<file path="src/rtl/para2ser_stream.sv">
// Parallel-to-serial driver for shift-register peripheral chains.
// Outputs are registered decodes of the next state, so seg_clk is never derived from clk.
module para2ser_stream #(
    parameter int unsigned WIDTH       = 24,
    parameter int unsigned CLK_DIV     = 1,
    parameter bit          MSB_FIRST   = 1'b1,
    parameter bit          AUTO_UPDATE = 1'b1,
    parameter bit          CLR_PULSE   = 1'b0
) (
    input  logic             clk,
    input  logic             rst,
    input  logic [WIDTH-1:0] data,
    input  logic             load,
    output logic             busy,
    output logic             done,
    output logic [3:0]       sout
);

    localparam int unsigned BitW = $clog2(WIDTH + 1);
    localparam int unsigned DivW = $clog2(2 * CLK_DIV);
    localparam logic [BitW-1:0] LastBit = BitW'(WIDTH - 1);
    localparam logic [DivW-1:0] LastDiv = DivW'(2 * CLK_DIV - 1);
    localparam logic [DivW-1:0] HalfDiv = DivW'(CLK_DIV);

    typedef enum logic [1:0] {StIdle, StClear, StShift, StFinish} state_e;

    state_e           r_state,     w_state_nxt;
    logic [WIDTH-1:0] r_shreg,     w_shreg_nxt;
    logic [WIDTH-1:0] r_last_sent, w_last_sent_nxt;
    logic             r_pending,   w_pending_nxt;
    logic [DivW-1:0]  r_div,       w_div_nxt;
    logic [BitW-1:0]  r_bit,       w_bit_nxt;
    logic             r_busy,      w_busy_nxt;
    logic             r_done,      w_done_nxt;
    logic             r_seg_clk,   w_seg_clk_nxt;
    logic             r_seg_clr,   w_seg_clr_nxt;
    logic             r_seg_dt,    w_seg_dt_nxt;
    logic             r_seg_en;
    logic             w_trigger;

    always_comb begin
        w_trigger       = r_pending | load | (AUTO_UPDATE && (data != r_last_sent));
        w_state_nxt     = r_state;
        w_shreg_nxt     = r_shreg;
        w_last_sent_nxt = r_last_sent;
        w_pending_nxt   = r_pending | load;
        w_div_nxt       = r_div;
        w_bit_nxt       = r_bit;

        unique case (r_state)
            StIdle: begin
                if (w_trigger) begin
                    w_shreg_nxt     = data;
                    w_last_sent_nxt = data;
                    w_pending_nxt   = 1'b0;
                    w_div_nxt       = '0;
                    w_bit_nxt       = '0;
                    w_state_nxt     = CLR_PULSE ? StClear : StShift;
                end
            end
            StClear: begin
                if (r_div == LastDiv) begin
                    w_div_nxt   = '0;
                    w_state_nxt = StShift;
                end else begin
                    w_div_nxt = r_div + 1'b1;
                end
            end
            StShift: begin
                if (r_div == LastDiv) begin
                    w_div_nxt   = '0;
                    w_shreg_nxt = MSB_FIRST ? (r_shreg << 1) : (r_shreg >> 1);
                    if (r_bit == LastBit) begin
                        w_bit_nxt   = '0;
                        w_state_nxt = StFinish;
                    end else begin
                        w_bit_nxt = r_bit + 1'b1;
                    end
                end else begin
                    w_div_nxt = r_div + 1'b1;
                end
            end
            StFinish: begin
                w_state_nxt = StIdle;
            end
            default: begin
                w_state_nxt = StIdle;
            end
        endcase

        // Pin values are decoded from the upcoming state so they line up with it after the edge.
        w_busy_nxt    = (w_state_nxt != StIdle);
        w_done_nxt    = (w_state_nxt == StFinish);
        w_seg_clr_nxt = (w_state_nxt != StClear);
        w_seg_clk_nxt = (w_state_nxt == StShift) && (w_div_nxt >= HalfDiv);
        w_seg_dt_nxt  = 1'b0;
        if (w_state_nxt == StShift) begin
            w_seg_dt_nxt = MSB_FIRST ? w_shreg_nxt[WIDTH-1] : w_shreg_nxt[0];
        end
    end

    always_ff @(posedge clk or posedge rst) begin
        if (rst) begin
            r_state     <= StIdle;
            r_shreg     <= '0;
            r_last_sent <= '0;
            r_pending   <= 1'b1;
            r_div       <= '0;
            r_bit       <= '0;
            r_busy      <= 1'b0;
            r_done      <= 1'b0;
            r_seg_clk   <= 1'b0;
            r_seg_clr   <= 1'b1;
            r_seg_dt    <= 1'b0;
            r_seg_en    <= 1'b1;
        end else begin
            r_state     <= w_state_nxt;
            r_shreg     <= w_shreg_nxt;
            r_last_sent <= w_last_sent_nxt;
            r_pending   <= w_pending_nxt;
            r_div       <= w_div_nxt;
            r_bit       <= w_bit_nxt;
            r_busy      <= w_busy_nxt;
            r_done      <= w_done_nxt;
            r_seg_clk   <= w_seg_clk_nxt;
            r_seg_clr   <= w_seg_clr_nxt;
            r_seg_dt    <= w_seg_dt_nxt;
            r_seg_en    <= 1'b1;
        end
    end

    assign busy = r_busy;
    assign done = r_done;
    assign sout = {r_seg_clk, r_seg_clr, r_seg_dt, r_seg_en};

endmodule

</file>
<file path="config.mk">
export PLATFORM = asap7
export DESIGN_NAME = para2ser_stream
export DESIGN_NICKNAME = d
export VERILOG_FILES = /design/src/rtl/para2ser_stream.sv
export SDC_FILE = /design/constraint.sdc
export NUM_CORES = 1
export LEC_CHECK = 0
export BUFFER_PORTS_ARGS = -buffer_cell BUFx2_ASAP7_75t_R
export CORE_MARGIN = 2
export CORE_UTILIZATION = 29
export CORNER = TC
export DETAILED_ROUTE_END_ITERATION = 6
export GPL_TIMING_DRIVEN = 0
export PLACE_DENSITY = 0.54
export SLEW_MARGIN = 20
export SYNTH_ARGS = -nofsm -noshare
export SYNTH_HDL_FRONTEND = slang
export SYNTH_SLANG_ARGS = --single-unit
</file>
<file path="constraint.sdc">
# times in ps, capacitances in fF
create_clock -name clk -period 300 [get_ports clk]
set_clock_uncertainty 5 [all_clocks]
set_input_delay 45 -clock clk [delete_from_list [all_inputs] [get_ports clk]]
set_output_delay 45 -clock clk [all_outputs]
set_load 5 [all_outputs]
</file>
<file path="asap7_excerpts/config.mk">
# From asap7/config.mk (excerpt)
# A value set with ?= is a default, which the design's own settings replace.
export DONT_USE_CELLS          = *x1p*_ASAP7* *xp*_ASAP7*
export DONT_USE_CELLS          += SDF* ICG*
export MIN_ROUTING_LAYER       ?= M2
export MIN_CLK_ROUTING_LAYER   ?= M4
export MAX_ROUTING_LAYER       ?= M7
</file>
<file path="asap7_excerpts/tech.lef">
# From asap7/lef/asap7_tech_1x_201209.lef (excerpt)
LAYER M1
  TYPE ROUTING ;
  DIRECTION VERTICAL ;
  PITCH 0.036 ;
  WIDTH 0.018 ;
END M1
LAYER M2
  TYPE ROUTING ;
  DIRECTION HORIZONTAL ;
  WIDTH 0.018 ;
  PITCH 0.045 0.036 ;
END M2
LAYER M3
  TYPE ROUTING ;
  DIRECTION VERTICAL ;
  PITCH 0.036 ;
  WIDTH 0.018 ;
END M3
LAYER M4
  TYPE ROUTING ;
  DIRECTION HORIZONTAL ;
  PITCH 0.048 ;
  WIDTH 0.024 ;
END M4
LAYER M5
  TYPE ROUTING ;
  DIRECTION VERTICAL ;
  PITCH 0.048 ;
  WIDTH 0.024 ;
END M5
LAYER M6
  TYPE ROUTING ;
  DIRECTION HORIZONTAL ;
  PITCH 0.064 ;
  WIDTH 0.032 ;
END M6
LAYER M7
  TYPE ROUTING ;
  DIRECTION VERTICAL ;
  PITCH 0.064 ;
  WIDTH 0.032 ;
  TYPE ROUTING ;
  DIRECTION VERTICAL ;
END M7
# From asap7/lef/asap7sc7p5t_28_R_1x_220121a.lef (excerpt)
SITE asap7sc7p5t
  CLASS CORE ;
  SIZE 0.054 BY 0.270 ;
END asap7sc7p5t
</file>
<file path="asap7_excerpts/setRC.tcl">
# From asap7/setRC.tcl (excerpt)
# Resistance in kohm and capacitance in fF, per um of wire. Final timing uses extracted values instead.
set_layer_rc -layer M2 -resistance 4.62311E-02 -capacitance 1.84542E-01
set_layer_rc -layer M3 -resistance 3.63251E-02 -capacitance 1.53955E-01
set_layer_rc -layer M4 -resistance 2.03083E-02 -capacitance 1.89434E-01
set_layer_rc -layer M5 -resistance 1.93005E-02 -capacitance 1.71593E-01
set_layer_rc -layer M6 -resistance 1.18619E-02 -capacitance 1.76146E-01
set_layer_rc -layer M7 -resistance 1.25311E-02 -capacitance 1.47030E-01
set_wire_rc -signal -resistance 3.23151E-02 -capacitance 1.73323E-01
set_wire_rc -clock -resistance 5.13971E-02 -capacitance 1.44549E-01
</file>
<file path="asap7_excerpts/cells.lib">
/* An excerpt, not the whole library; the values are those that the flow read. Cells: for some kinds
   of gate, the type with the most total area after synthesis (run 1). It also covers part of the
   worst setup path after layout (run 1). Some of that path's arcs have their delay table, with only
   the index points near the path's slews and loads. Where several tables fit an arc's edges, the
   slowest sets its delay; tables that set no delay on this path are left out. Units and nominal
   conditions, the same in each file, are given once. Everything else is left out. */
/* asap7/lib/NLDM/asap7sc7p5t_AO_RVT_TT_nldm_211120.lib.gz */
library (asap7sc7p5t_AO_RVT_TT_nldm_211120) {
  delay_model : table_lookup;
  capacitive_load_unit (1,ff);
  leakage_power_unit : "1pW";
  time_unit : "1ps";
  voltage_unit : "1V";
  nom_temperature : 25;
  nom_voltage : 0.7;
  operating_conditions (PVT_0P7V_25C) {
    process : 1;
    temperature : 25;
    voltage : 0.7;
  }
  lu_table_template (delay_template_7x7_x1) {
    variable_1 : input_net_transition;
    variable_2 : total_output_net_capacitance;
  }
  cell (AO221x2_ASAP7_75t_R) {
    area : 0.16038;
    leakage_power () {
      value : 168.177;
    }
    pin (Y) {
      direction : output;
      function : "(A1 * A2) + (B1 * B2) + (C)";
      max_capacitance : 92.16;
      timing () {
        related_pin : "B2";
        timing_sense : positive_unate;
        timing_type : combinational;
        when : "(A1 * !A2 * B1 * !C)";
        cell_rise (delay_template_7x7_x1) {
          index_1 ("10, 20, 40");
          index_2 ("1.44, 2.88");
          values ( \
            "29.165, 33.4181", \
            "31.3372, 35.5726", \
            "35.8207, 40.0598" \
          );
        }
      }
    }
    pin (A1) {
      direction : input;
      capacitance : 0.47135;
    }
    pin (A2) {
      direction : input;
      capacitance : 0.437134;
    }
    pin (B1) {
      direction : input;
      capacitance : 0.517559;
    }
    pin (B2) {
      direction : input;
      capacitance : 0.484716;
    }
    pin (C) {
      direction : input;
      capacitance : 0.481283;
    }
  }
}
/* asap7/lib/NLDM/asap7sc7p5t_INVBUF_RVT_TT_nldm_220122.lib.gz */
library (asap7sc7p5t_INVBUF_RVT_TT_nldm_211120) {
  lu_table_template (delay_template_7x7_x1) {
    variable_1 : input_net_transition;
    variable_2 : total_output_net_capacitance;
  }
  cell (BUFx6f_ASAP7_75t_R) {
    area : 0.1458;
    pin (Y) {
      direction : output;
      function : "A";
      max_capacitance : 184.32;
      timing () {
        related_pin : "A";
        timing_sense : positive_unate;
        timing_type : combinational;
        cell_rise (delay_template_7x7_x1) {
          index_1 ("10, 20, 40");
          index_2 ("2.88, 5.76, 11.52");
          values ( \
            "16.4199, 18.8364, 23.095", \
            "19.7255, 22.1322, 26.3731", \
            "24.7103, 27.1907, 31.4782" \
          );
        }
      }
    }
    pin (A) {
      direction : input;
      capacitance : 1.20287;
    }
  }
}
/* asap7/lib/NLDM/asap7sc7p5t_OA_RVT_TT_nldm_211120.lib.gz */
library (asap7sc7p5t_OA_RVT_TT_nldm_211120) {
  cell (OA21x2_ASAP7_75t_R) {
    area : 0.10206;
    leakage_power () {
      value : 177.822;
    }
    pin (Y) {
      direction : output;
      function : "(A1 * B) + (A2 * B)";
      max_capacitance : 92.16;
    }
    pin (A1) {
      direction : input;
      capacitance : 0.554684;
    }
    pin (A2) {
      direction : input;
      capacitance : 0.584891;
    }
    pin (B) {
      direction : input;
      capacitance : 0.572654;
    }
  }
}
/* asap7/lib/NLDM/asap7sc7p5t_SEQ_RVT_TT_nldm_220123.lib */
library (asap7sc7p5t_SEQ_RVT_TT_nldm_220123) {
  lu_table_template (delay_template_7x7) {
    variable_1 : input_net_transition;
    variable_2 : total_output_net_capacitance;
  }
  cell (DFFASRHQNx1_ASAP7_75t_R) {
    area : 0.37908;
    leakage_power () {
      value : 288.555;
    }
    pin (QN) {
      direction : output;
      function : "IQN";
      max_capacitance : 46.08;
      timing () {
        related_pin : "CLK";
        timing_sense : non_unate;
        timing_type : rising_edge;
        cell_fall (delay_template_7x7) {
          index_1 ("10, 20, 40");
          index_2 ("0.72, 1.44, 2.88, 5.76");
          values ( \
            "54.0278, 59.8579, 68.9454, 82.3745", \
            "57.3852, 63.2169, 72.3062, 85.7377", \
            "63.0432, 68.8819, 77.9739, 91.4094" \
          );
        }
      }
    }
    pin (CLK) {
      direction : input;
      capacitance : 0.462899;
    }
    pin (D) {
      direction : input;
      capacitance : 0.561679;
    }
    pin (RESETN) {
      direction : input;
      capacitance : 0.73979;
    }
    pin (SETN) {
      direction : input;
      capacitance : 1.07945;
    }
    ff (IQN,IQNN) {
      clear : "!SETN";
      clocked_on : "CLK";
      next_state : "!D";
      preset : "!RESETN";
    }
  }
}
/* asap7/lib/NLDM/asap7sc7p5t_SIMPLE_RVT_TT_nldm_211120.lib.gz */
library (asap7sc7p5t_SIMPLE_RVT_TT_nldm_211120) {
  lu_table_template (delay_template_7x7_x1) {
    variable_1 : input_net_transition;
    variable_2 : total_output_net_capacitance;
  }
  cell (XOR2x2_ASAP7_75t_R) {
    area : 0.16038;
    leakage_power () {
      value : 239.295;
    }
    pin (Y) {
      direction : output;
      function : "(A * !B) + (!A * B)";
      max_capacitance : 92.16;
      timing () {
        related_pin : "A";
        timing_sense : negative_unate;
        timing_type : combinational;
        when : "B";
        cell_rise (delay_template_7x7_x1) {
          index_1 ("20, 40");
          index_2 ("1.44, 2.88");
          values ( \
            "37.0541, 40.8184", \
            "42.2355, 46.0374" \
          );
        }
      }
    }
    pin (A) {
      direction : input;
      capacitance : 0.920837;
    }
    pin (B) {
      direction : input;
      capacitance : 0.972031;
    }
  }
}
</file>
Cells and area after synthesis (run 1), for the excerpt's cell types:

Instances and area
* DFFASRHQNx1: number 62, total area 23.503 µm²
* AO221x2: number 19, total area 3.047 µm²
* OA21x2: number 27, total area 2.756 µm²
* XOR2x2: number 17, total area 2.726 µm²
* BUFx6f: number 2, total area 0.292 µm²
* other types (23): number 170, total area 13.632 µm²
* total: number 297, total area 45.956 µm²

Slew, load and delay along the final worst setup path (run 1):

With extracted wires. A load is pins plus wire; the timer also models wire resistance, so a delay can differ from the table's value at that load.

* path kind: flip-flop to flip-flop
* clock arrival at the launching flip-flop: 62.7 ps

Arc by arc
* DFFASRHQNx1: arc CLK -> QN, edge in and out rise -> fall, wire delay to the input 0.0 ps, input transition 22.6 ps, fanout 2, load capacitance 2.13 fF, arc delay 68.2 ps, output arrival 131.0 ps
* XOR2x2: arc A -> Y, edge in and out fall -> rise, wire delay to the input 0.2 ps, input transition 33.5 ps, fanout 1, load capacitance 0.90 fF, arc delay 39.1 ps, output arrival 170.2 ps
* AND4x1: arc A -> Y, edge in and out rise -> rise, wire delay to the input 0.1 ps, input transition 10.4 ps, fanout 1, load capacitance 1.84 fF, arc delay 33.6 ps, output arrival 203.9 ps
* AND4x1: arc A -> Y, edge in and out rise -> rise, wire delay to the input 0.4 ps, input transition 24.7 ps, fanout 3, load capacitance 2.11 fF, arc delay 38.6 ps, output arrival 243.0 ps
* AO21x1: arc A1 -> Y, edge in and out rise -> rise, wire delay to the input 0.2 ps, input transition 27.0 ps, fanout 1, load capacitance 1.55 fF, arc delay 24.9 ps, output arrival 268.0 ps
* BUFx6f: arc A -> Y, edge in and out rise -> rise, wire delay to the input 0.1 ps, input transition 18.3 ps, fanout 6, load capacitance 5.29 fF, arc delay 20.9 ps, output arrival 289.1 ps
* AND2x4: arc A -> Y, edge in and out rise -> rise, wire delay to the input 0.8 ps, input transition 12.8 ps, fanout 6, load capacitance 5.65 fF, arc delay 23.9 ps, output arrival 313.8 ps
* BUFx6f: arc A -> Y, edge in and out rise -> rise, wire delay to the input 1.3 ps, input transition 19.3 ps, fanout 10, load capacitance 6.74 fF, arc delay 22.3 ps, output arrival 337.4 ps
* AO221x2: arc B2 -> Y, edge in and out rise -> rise, wire delay to the input 0.8 ps, input transition 14.9 ps, fanout 1, load capacitance 0.86 fF, arc delay 28.5 ps, output arrival 366.7 ps

* arrival: 366.8 ps
* data required time: 339.2 ps
* slack: -27.6 ps

==> key figures, run 1 <==
Run status
  – Result of the run: complete, but fails checks
  – Violations in the final reports: negative setup slack

Detailed routing
  – Routed M3 length: 468 µm
  – Total routed wirelength: 969 µm
  – Detailed-route wire length per cell: 1.828 µm
  – 1st-iter DRT viols: 81
  – Detailed Routing Iterations Pass 1: 4
  – Per-cell via count in the routed design: 6.028
  – Overall via count from detail_route: 3195
  – Length of routed wiring on M2: 400 µm
  – Highest routed layer: M5
  – DRC violation count after routing: 0
  – M4 wire length: 62 µm
  – Number of routed nets with antenna violations: 0

Global route
  – Vias in the first global route: 2866
  – Global-route wire length before repair: 1.521 mm
  – Overall overflow remaining after global route: 0
  – Pin count of the biggest net entering global routing: 37
  – Total global routing track utilization: 4.297%

Die
  – Starting Density: 29.54%
  – Die X-Extent: 16.59 µm
  – Row Count: 46
  – Area enclosed by the die boundary: 275.2 µm²
  – Core region area: 155.6 µm²
  – Top-level port count: 33
  – Die outline height: 16.59 µm

Synthesis
  – Unique cell type count in the Yosys netlist: 28
  – Portion of synthesized cell area occupied by the leading cell type: 51.14%
  – Async SR Flop Fraction: 100.0%
  – Yosys warning total: 1
  – Count of mapped cells out of synthesis: 297
  – Primary flip-flop cell chosen by synthesis mapping: DFFASRHQNx1
  – Most used standard cell by instance count after synthesis: DFFASRHQNx1
  – Post-synthesis sequential area ratio: 51.14%
  – Flop and latch count out of synthesis: 62
  – Cell types with the largest area share after synthesis: DFFASRHQNx1 51%, AO221x2 6.6%, OA21x2 6.0%
  – Per-instance average area after synthesis: 0.1547 µm²
  – Post-synthesis instance area: 45.96 µm²
  – Library cell occupying the most area in the post-synthesis netlist: DFFASRHQNx1
  – Cell types with the highest counts after synthesis: 62 x DFFASRHQNx1, 44 x INVx1, 31 x NAND2x1

Layout
  – Number of diodes: 0
  – Growth of design area from synthesis to finish: 29.16%
  – Footprint of the multi-input gates: 19.48 µm²
  – Post-layout nets: 460
  – Fill cell total of the finished layout: 799
  – Non-Filler Instances: 530
  – Proportion of layout cells with a drive suffix above 1: 45.43%
  – Area used by sequential logic in the layout: 23.50 µm²

Power
  – Power density cells: 6757 nW/µm²
  – Largest vdd supply drop: 0.001621 V
  – Static Leakage: 46.87 nW

Critical path
  – Reg-to-Reg End: r_shreg[12]
  – Reg2Reg Setup Slack: -28 ps
  – Data arrival at the endpoint of the critical path: 367 ps
  – Worst EP required: 339 ps
  – Critical Setup Path Class: flop to flop
  – Maximum net fanout on the critical path: 10
  – Crit Reg-Reg Startpoint: r_last_sent[2]
  – Critical path endpoint category: flop
  – FF-to-FF path depth: 8
  – Crit start category: flop

CTS
  – Number of clock sinks: 62
  – H-tree Lvls: 3
  – Later-pin clock latency in the skew report: 63 ps
  – CTS tree: done
  – Maximum count of clock buffers along a single path: 2
  – Cts bufs inserted: 9
  – Clock root buffer: BUFx4
  – Clock slew at the register clock pins of the worst setup and hold paths: 23 ps

STA
  – Max_slew headroom: 72.89%
  – Part of the cycle the worst path needs: 109.2%
  – Worst hold slack: 3.760 ps
  – Top achievable clock speed: 3052 MHz
  – Worst Tran Pin Value: 86.75 ps
  – Setup repair after global routing missed its margin: yes
  – Shortest period the worst path allows: 327.6 ps
  – Final Hold Vio Count: 0
  – Number of setup violations in the final report: 49
  – Setup WS post-layout: -27.63 ps
  – Final slew viol count: 0
  – Setup tns final: -913.2 ps

Min path
  – Worst Hold Class: input pin to flop
  – Worst Hold End: r_last_sent[15]
  – Min-Delay Startpoint: data[15]
  – Worst hold path stage count: 2

Place
  – Number of I/O port buffers: 31
  – Half-perimeter wire length after detailed placement: 684.7 µm
  – Global placer's final weighted congestion: 0.5336
  – Cells after DPL: 483

Flow run
  – Reported max-cap violation count: 0
power by group:
| part | switching, mW | internal [mW] | total (mW) |
|---|---|---|---|
| Clock | 0.0945 | 0.0829 | 0.177 |
| Combinational | 0.0245 | 0.0276 | 0.0522 |
| Sequential | 0.00462 | 0.167 | 0.171 |
| Total | 0.124 | 0.277 | 0.401 |
placed cells by master (no fill, tap or decap), drive strengths merged, types with 2 or more instances in the layout:
cell and instances:
AND5 2, AND2 26, TIEHI 63, OA22 2, AO32 3, AND3 9
INV 49, NAND2 31, DFFASRHQN 62, XOR2 18, OR2 3, OA21 27
NOR2 2, AO21 12, BUF 91, AND4 8, OR3 3, AO221 22
state kept, by name (all words and copies together), names as in the netlist, 2 cells and up:
signal       flops
r_last_sent     24
r_bit            5
r_state          2
r_shreg         24
kinds of logic (layout without fill, tap and decap cells):
logic type             count (synthesis)  count (layout)  synth area share, %
AO/OA/AOI/OAI                         71              71                18.65
XOR/XNOR                              18              18                6.313
buffers and inverters                 61             140                7.297
flip-flops                            62              62                51.14
other                                  1              63              0.09518
AND/OR/NAND/NOR                       84              84                16.50
critical path, stage by stage (launching register included):
cell	delay [ps]
DFFASRHQNx1	68
XOR2x2	39
AND4x1	34
AND4x1	39
AO21x1	25
BUFx6f	21
AND2x4	24
BUFx6f	22
AO221x2	29
per-stage QoR:
| step | cell area, µm² | setup slack [ps] | total power, mW | util [%] |
|---|---|---|---|---|
| 2_1_floorplan | 48.67 | -4.445 | 0.2084 | - |
| 4_1_cts | 57.98 | -29.70 | 0.4042 | 37.27 |
| 5_1_grt | 59.36 | -34.99 | 0.4186 | 38.15 |
| 3_3_place_gp | 53.61 | -85.47 | 0.2216 | 34.45 |
| 6_report | 59.36 | -27.63 | 0.4011 | 38.15 |
| 3_5_place_dp | 53.96 | -31.53 | 0.2229 | 34.68 |
worst max path at each step:
stage	cells after the start	to	startpoint
2_1_floorplan	8	r_shreg[10]	r_last_sent[2]
3_3_place_gp	2	r_pending	rst
3_5_place_dp	8	r_shreg[9]	r_last_sent[20]
4_1_cts	8	r_shreg[12]	r_last_sent[2]
5_1_grt	8	r_shreg[12]	r_last_sent[4]
6_report	8	r_shreg[12]	r_last_sent[2]
layout make-up:
cell class | count | share of cell area, %
sequential | 62 | 39.60
timing repair buffer | 63 | 9.040
clock inverter | 5 | 0.6632
inverter | 44 | 3.292
tap | 92 | 4.520
tie | 63 | 4.643
clock buffer | 11 | 2.137
multi-input combinational | 173 | 32.82
buffer | 17 | 3.292
metal layers:
metal	vias up	GRT usage (%)
M7	-	0
M6	0	0
M5	0	1.650
M4	32	1.460
M3	124	8.245
M2	1839	9.596
M1	1200	-
timing repair:
action | CTS | global route
setup endpoints to repair | 52 | 53
hold endpoints to repair | 33 | 9
gates cloned | 1 | 0
pin swaps | 8 | 3
setup buffers | 8 | 5
gates resized for setup | 17 | 6
hold buffers | 8 | 9
No activity file was read; power rests on OpenSTA's default activity.
==> inputs of run 2 (changes only) <==
==> constraint.sdc (replaced) <==
# times in ps, capacitances in fF
create_clock -name clk -period 270 [get_ports clk]
set_clock_uncertainty 5 [all_clocks]
set_input_delay 40.5 -clock clk [delete_from_list [all_inputs] [get_ports clk]]
set_output_delay 40.5 -clock clk [all_outputs]
set_load 5 [all_outputs]
==> key figures, run 2 (synthesis gave the netlist of run 1 again) <==
STA
  – Setup repair after global routing missed its margin: yes
  – Part of the cycle the worst path needs: 119.1%
  – Final Hold Vio Count: 0
  – Worst Tran Pin Value: 207.6 ps
  – Final slew viol count: 0
  – Top achievable clock speed: 3109 MHz
  – Setup WS post-layout: -51.65 ps
  – Number of setup violations in the final report: 56
  – Shortest period the worst path allows: 321.7 ps
  – Max_slew headroom: 35.11%

Global route
  – Overall overflow remaining after global route: 0
  – Global-route wire length before repair: 1.601 mm
  – Vias in the first global route: 3081
  – Pin count of the biggest net entering global routing: 63
  – Total global routing track utilization: 4.571%

Place
  – Half-perimeter wire length after detailed placement: 674.3 µm
  – Number of I/O port buffers: 31
  – Cells after DPL: 482
  – Global placer's final weighted congestion: 0.5369
  – Setup slack at placement: -60.67 ps
  – Instance area at placement: 53.64 µm²

Detailed routing
  – Overall via count from detail_route: 3297
  – Detailed Routing Iterations Pass 1: 4
  – Number of routed nets with antenna violations: 0
  – DRC violation count after routing: 0
  – M4 wire length: 76 µm
  – Routed M3 length: 514 µm
  – 1st-iter DRT viols: 135
  – Per-cell via count in the routed design: 6.038
  – Length of routed wiring on M2: 414 µm
  – Total routed wirelength: 1.037 mm
  – Detailed-route wire length per cell: 1.899 µm

CTS
  – Number of clock sinks: 62
  – Clock root buffer: BUFx4
  – Clock slew at the register clock pins of the worst setup and hold paths: 20 ps
  – CTS tree: done
  – Later-pin clock latency in the skew report: 62 ps
  – Cts bufs inserted: 9
  – Maximum count of clock buffers along a single path: 2
  – H-tree Lvls: 3

Critical path
  – Maximum net fanout on the critical path: 8
  – Critical Setup Path Class: flop to flop
  – Crit start category: flop
  – Reg2Reg Setup Slack: -52 ps
  – Timing startpoint of the critical path: r_last_sent[21]
  – Critical path endpoint category: flop
  – Crit Reg-Reg Startpoint: r_last_sent[21]
  – Data arrival at the endpoint of the critical path: 361 ps
  – Worst EP required: 309 ps

Min path
  – Worst Hold Class: input pin to flop
  – Min-Delay Startpoint: data[18]

Layout
  – Largest registers: r_last_sent x24, r_shreg x24, r_bit x5
  – Growth of design area from synthesis to finish: 33.95%
  – Number of diodes: 0
  – Post-layout nets: 478
  – Post-Route Utilization: 39.56%
  – Commonest cells after routing, fill and taps aside: 64 x BUFx2, 63 x TIEHIx1, 62 x DFFASRHQNx1
  – Proportion of layout cells with a drive suffix above 1: 47.58%
  – Final design instance area without fill: 61.56 µm²
  – Non-Filler Instances: 546
  – Commonest non-fill, non-tap cell in the layout: BUFx2

Run status
  – Violations in the final reports: negative setup slack
  – Result of the run: complete, but fails checks

Die
  – Starting Density: 29.54%
  – Top-level port count: 33
  – Die X-Extent: 16.59 µm
  – Core region area: 155.6 µm²
  – Area enclosed by the die boundary: 275.2 µm²
  – Die outline height: 16.59 µm
  – Row Count: 46

Power
  – Largest vdd supply drop: 0.002067 V
  – Static Leakage: 52.80 nW
  – Power density cells: 7098 nW/µm²
  – Overall power after layout: 0.4369 mW

Flow run
  – Reported max-cap violation count: 0
[run 2: cell types whose count changed in the layout (fill, tap and decap cells not counted), moves of 2 or more]
cell / change
BUFx6f: +5
BUFx12f: +5
INVx3: -2
BUFx3: +6
BUFx2: +6
INVx4: -2
[run 2: worst max-delay path, cell delays in order, from the launching register on]
cell	delay, ps
DFFASRHQNx1	67
XOR2x2	39
AND4x1	35
AND4x1	34
AO21x1	23
BUFx6f	20
AND2x4	27
BUFx6f	22
AO221x2	28
[run 2: where the power goes]
| group | total [mW] | internal, mW | switching, mW |
|---|---|---|---|
| Combinational | 0.0603 | 0.0321 | 0.0282 |
| Sequential | 0.191 | 0.186 | 0.00497 |
| Clock | 0.186 | 0.0930 | 0.0929 |
| Total | 0.437 | 0.311 | 0.126 |
[run 2: cell type report]
type                       instances  area, µm²
inverter                          44      1.968
clock inverter                     1    0.07290
fill                             797      94.04
clock buffer                      13      1.414
tap                               92      2.683
multi-input combinational        173      19.42
tie                               63      2.756
buffer                            17      2.231
sequential                        62      23.50
timing repair buffer              81      7.509
[run 2: path summary, 6_finish.rpt]
| path | endpoint | cells past startpoint |
|---|---|---|
| setup reg to reg | r_shreg[12] | 8 |
| max in group asynchronous | r_pending | 2 |
| setup / recovery | r_shreg[12] | 8 |
| min in group asynchronous | done | 2 |
| hold / removal | r_last_sent[18] | 2 |
| hold reg to reg | r_pending | 1 |
[run 2: routing by layer]
metal / vias up / GRT usage [%] / share of wire, %
M7: - / 0 / 0
M6: 0 / 0 / 0
M5: 0 / 1.578 / 3.0
M4: 28 / 1.544 / 7.3
M3: 161 / 8.986 / 50
M2: 1874 / 10.11 / 40
M1: 1234 / - / -
[run 2: timing repair]
item | in CTS | in global routing
gates cloned | 4 | 2
endpoints found under the hold margin | 22 | 4
endpoints found under the setup margin | 57 | 57
gates resized for setup | 47 | 9
hold buffers | 20 | 4
setup buffers | 11 | 9
pin swaps | 7 | 2
[run 2: through the flow]
stage | hold WS (ps) | setup TNS (ps)
floorplan | 42.15 | -1254
global placement | 52.72 | -2582
detailed placement | 51.89 | -2630
CTS | 0.8265 | -2153
global route | 1.053 | -2963
finish | 6.037 | -2393
==> inputs of run 3 (changes only) <==
--- a/config.mk
+++ b/config.mk
@@ -7,12 +7,11 @@
 export LEC_CHECK = 0
 export BUFFER_PORTS_ARGS = -buffer_cell BUFx2_ASAP7_75t_R
 export CORE_MARGIN = 2
-export CORE_UTILIZATION = 29
+export CORE_UTILIZATION = 50
 export CORNER = TC
 export DETAILED_ROUTE_END_ITERATION = 6
 export GPL_TIMING_DRIVEN = 0
-export PLACE_DENSITY = 0.54
-export SLEW_MARGIN = 20
+export PLACE_DENSITY = 0.79
 export SYNTH_ARGS = -nofsm -noshare
 export SYNTH_HDL_FRONTEND = slang
 export SYNTH_SLANG_ARGS = --single-unit
==> key figures, run 3 (synthesis gave the netlist of run 1 again) <==
Critical path
  – Data arrival at the endpoint of the critical path: 362 ps
  – Worst EP required: 310 ps
  – Maximum net fanout on the critical path: 10
  – Critical Setup Path Class: flop to flop
  – FF-to-FF path depth: 8
  – Critical Path Slowest Stage Cell: DFFASRHQNx1
  – Crit start category: flop
  – Critical path cell sequence: XOR2x2, AND4x1, AND4x1, AO21x1, BUFx6f, AND2x4, BUFx6f, AO221x2
  – Slowest stage delay, CP: 68 ps
  – Critical path endpoint category: flop

STA
  – Setup WS post-layout: -52.21 ps
  – Worst hold slack: 6.336 ps
  – Top achievable clock speed: 3104 MHz
  – Worst Tran Pin Value: 277.7 ps
  – Setup repair after global routing missed its margin: yes
  – Number of setup violations in the final report: 56
  – Final Hold Vio Count: 0
  – Shortest period the worst path allows: 322.2 ps
  – Final slew viol count: 0
  – Part of the cycle the worst path needs: 119.3%
  – Max_slew headroom: 13.21%

Detailed routing
  – Number of routed nets with antenna violations: 0
  – DRC violation count after routing: 0
  – Detailed Routing Iterations Pass 1: 4
  – Per-cell via count in the routed design: 6.384
  – Length of routed wiring on M2: 345 µm
  – Detailed-route wire length per cell: 1.795 µm
  – M4 wire length: 89 µm
  – Total routed wirelength: 930 µm
  – Overall via count from detail_route: 3307
  – 1st-iter DRT viols: 98
  – Routed M3 length: 458 µm

Die
  – Area enclosed by the die boundary: 184.6 µm²
  – Die X-Extent: 13.59 µm
  – Top-level port count: 33
  – Row Count: 34
  – Starting Density: 52.67%
  – Core region area: 87.25 µm²
  – Die outline height: 13.59 µm

Min path
  – Worst Hold Class: input pin to flop
  – Worst hold path stage count: 4

Global route
  – Total global routing track utilization: 6.218%
  – Vias in the first global route: 3000
  – Pin count of the biggest net entering global routing: 63
  – Global-route wire length before repair: 1.472 mm
  – Overall overflow remaining after global route: 0

Run status
  – Result of the run: complete, but fails checks
  – Violations in the final reports: negative setup slack

CTS
  – Number of clock sinks: 62
  – Clock root buffer: BUFx2
  – Later-pin clock latency in the skew report: 64 ps
  – Maximum count of clock buffers along a single path: 2
  – H-tree Lvls: 3
  – Clock slew at the register clock pins of the worst setup and hold paths: 32 ps
  – CTS tree: done
  – Cts bufs inserted: 9

Layout
  – Commonest non-fill, non-tap cell in the layout: BUFx2
  – Growth of design area from synthesis to finish: 28.90%
  – Final design instance area without fill: 59.24 µm²
  – Commonest cells after routing, fill and taps aside: 73 x BUFx2, 63 x TIEHIx1, 62 x DFFASRHQNx1
  – Proportion of layout cells with a drive suffix above 1: 46.67%
  – Largest registers: r_last_sent x24, r_shreg x24, r_bit x5
  – Number of diodes: 0
  – Fill cell total of the finished layout: 424
  – Post-layout nets: 473
  – Non-Filler Instances: 518

Power
  – Largest vdd supply drop: 0.002081 V
  – Power density cells: 7400 nW/µm²
  – Static Leakage: 47.62 nW
  – Overall power after layout: 0.4384 mW

Place
  – Global placer's final weighted congestion: 0.5604
  – Instance area at placement: 52.93 µm²
  – Number of I/O port buffers: 31
  – Half-perimeter wire length after detailed placement: 629.9 µm
  – Cells after DPL: 458

Flow run
  – Reported max-cap violation count: 0
run 3: cell type report:
type / instances / area (µm²) / area share [%]
tie cells: 63 / 2.756 / 4.652
multi-input cells: 173 / 19.36 / 32.69
well taps: 68 / 1.983 / 3.347
inverters: 44 / 1.939 / 3.273
clock inverters: 2 / 0.1458 / 0.2461
clock buffers: 13 / 1.414 / 2.387
repair buffers: 79 / 6.721 / 11.35
plain buffers: 14 / 1.414 / 2.387
flip-flops and latches: 62 / 23.50 / 39.68
run 3: power by group:
part | internal (mW) | leakage [nW] | total (mW) | switching [mW]
clock | 0.0917 | 1.86 | 0.189 | 0.0971
combinational | 0.0317 | 35.7 | 0.0596 | 0.0279
sequential | 0.185 | 10.1 | 0.190 | 0.00509
run 3: repair_timing:
item / 4_1_cts / 5_1_grt
resized for setup: 30 / 5
setup endpoints to repair: 57 / 56
setup buffers: 12 / 8
gates cloned: 2 / 0
pin swaps: 7 / 7
hold endpoints to repair: 30 / 1
hold buffers: 25 / 1
run 3: path summary, 6_finish.rpt:
path	from	endpoint	slack (ps)
worst max-delay path	r_last_sent[2]	r_shreg[15]	-52
worst min-delay path	load	r_pending	6
worst max register to register	r_last_sent[2]	r_shreg[15]	-52
worst min register to register	r_pending	r_pending	51
max in group asynchronous	rst	r_pending	109
min in group asynchronous	rst	done	33
run 3: per-stage QoR:
| step | setup TNS (ps) | utilization, % | worst slack (ps) |
|---|---|---|---|
| 3_3_place_gp | -2453 | 60.66 | -56.86 |
| 2_1_floorplan | -1254 | - | -34.17 |
| 3_5_place_dp | -2536 | 60.66 | -57.86 |
| 4_1_cts | -2113 | 67.40 | -52.33 |
| 5_1_grt | -2631 | 67.90 | -59.92 |
| 6_report | -2222 | 67.90 | -52.21 |
run 3: metal layers:
metal,part of all wire (%),global-route usage [%],vias up
M6,0,0,0
M3,49,12.14,230
M5,3.9,2.137,0
M1,-,-,1225
M7,0,0,-
M2,37,13.93,1827
M4,9.6,2.239,25
run 3: critical path, delay by kind of cell (launching register included):
kind                   cells  cell delay (ps)
AO/OA/AOI/OAI              2               51
XOR/XNOR                   1               38
buffers and inverters      2               44
flip-flops                 1               68
AND/OR/NAND/NOR            3               94
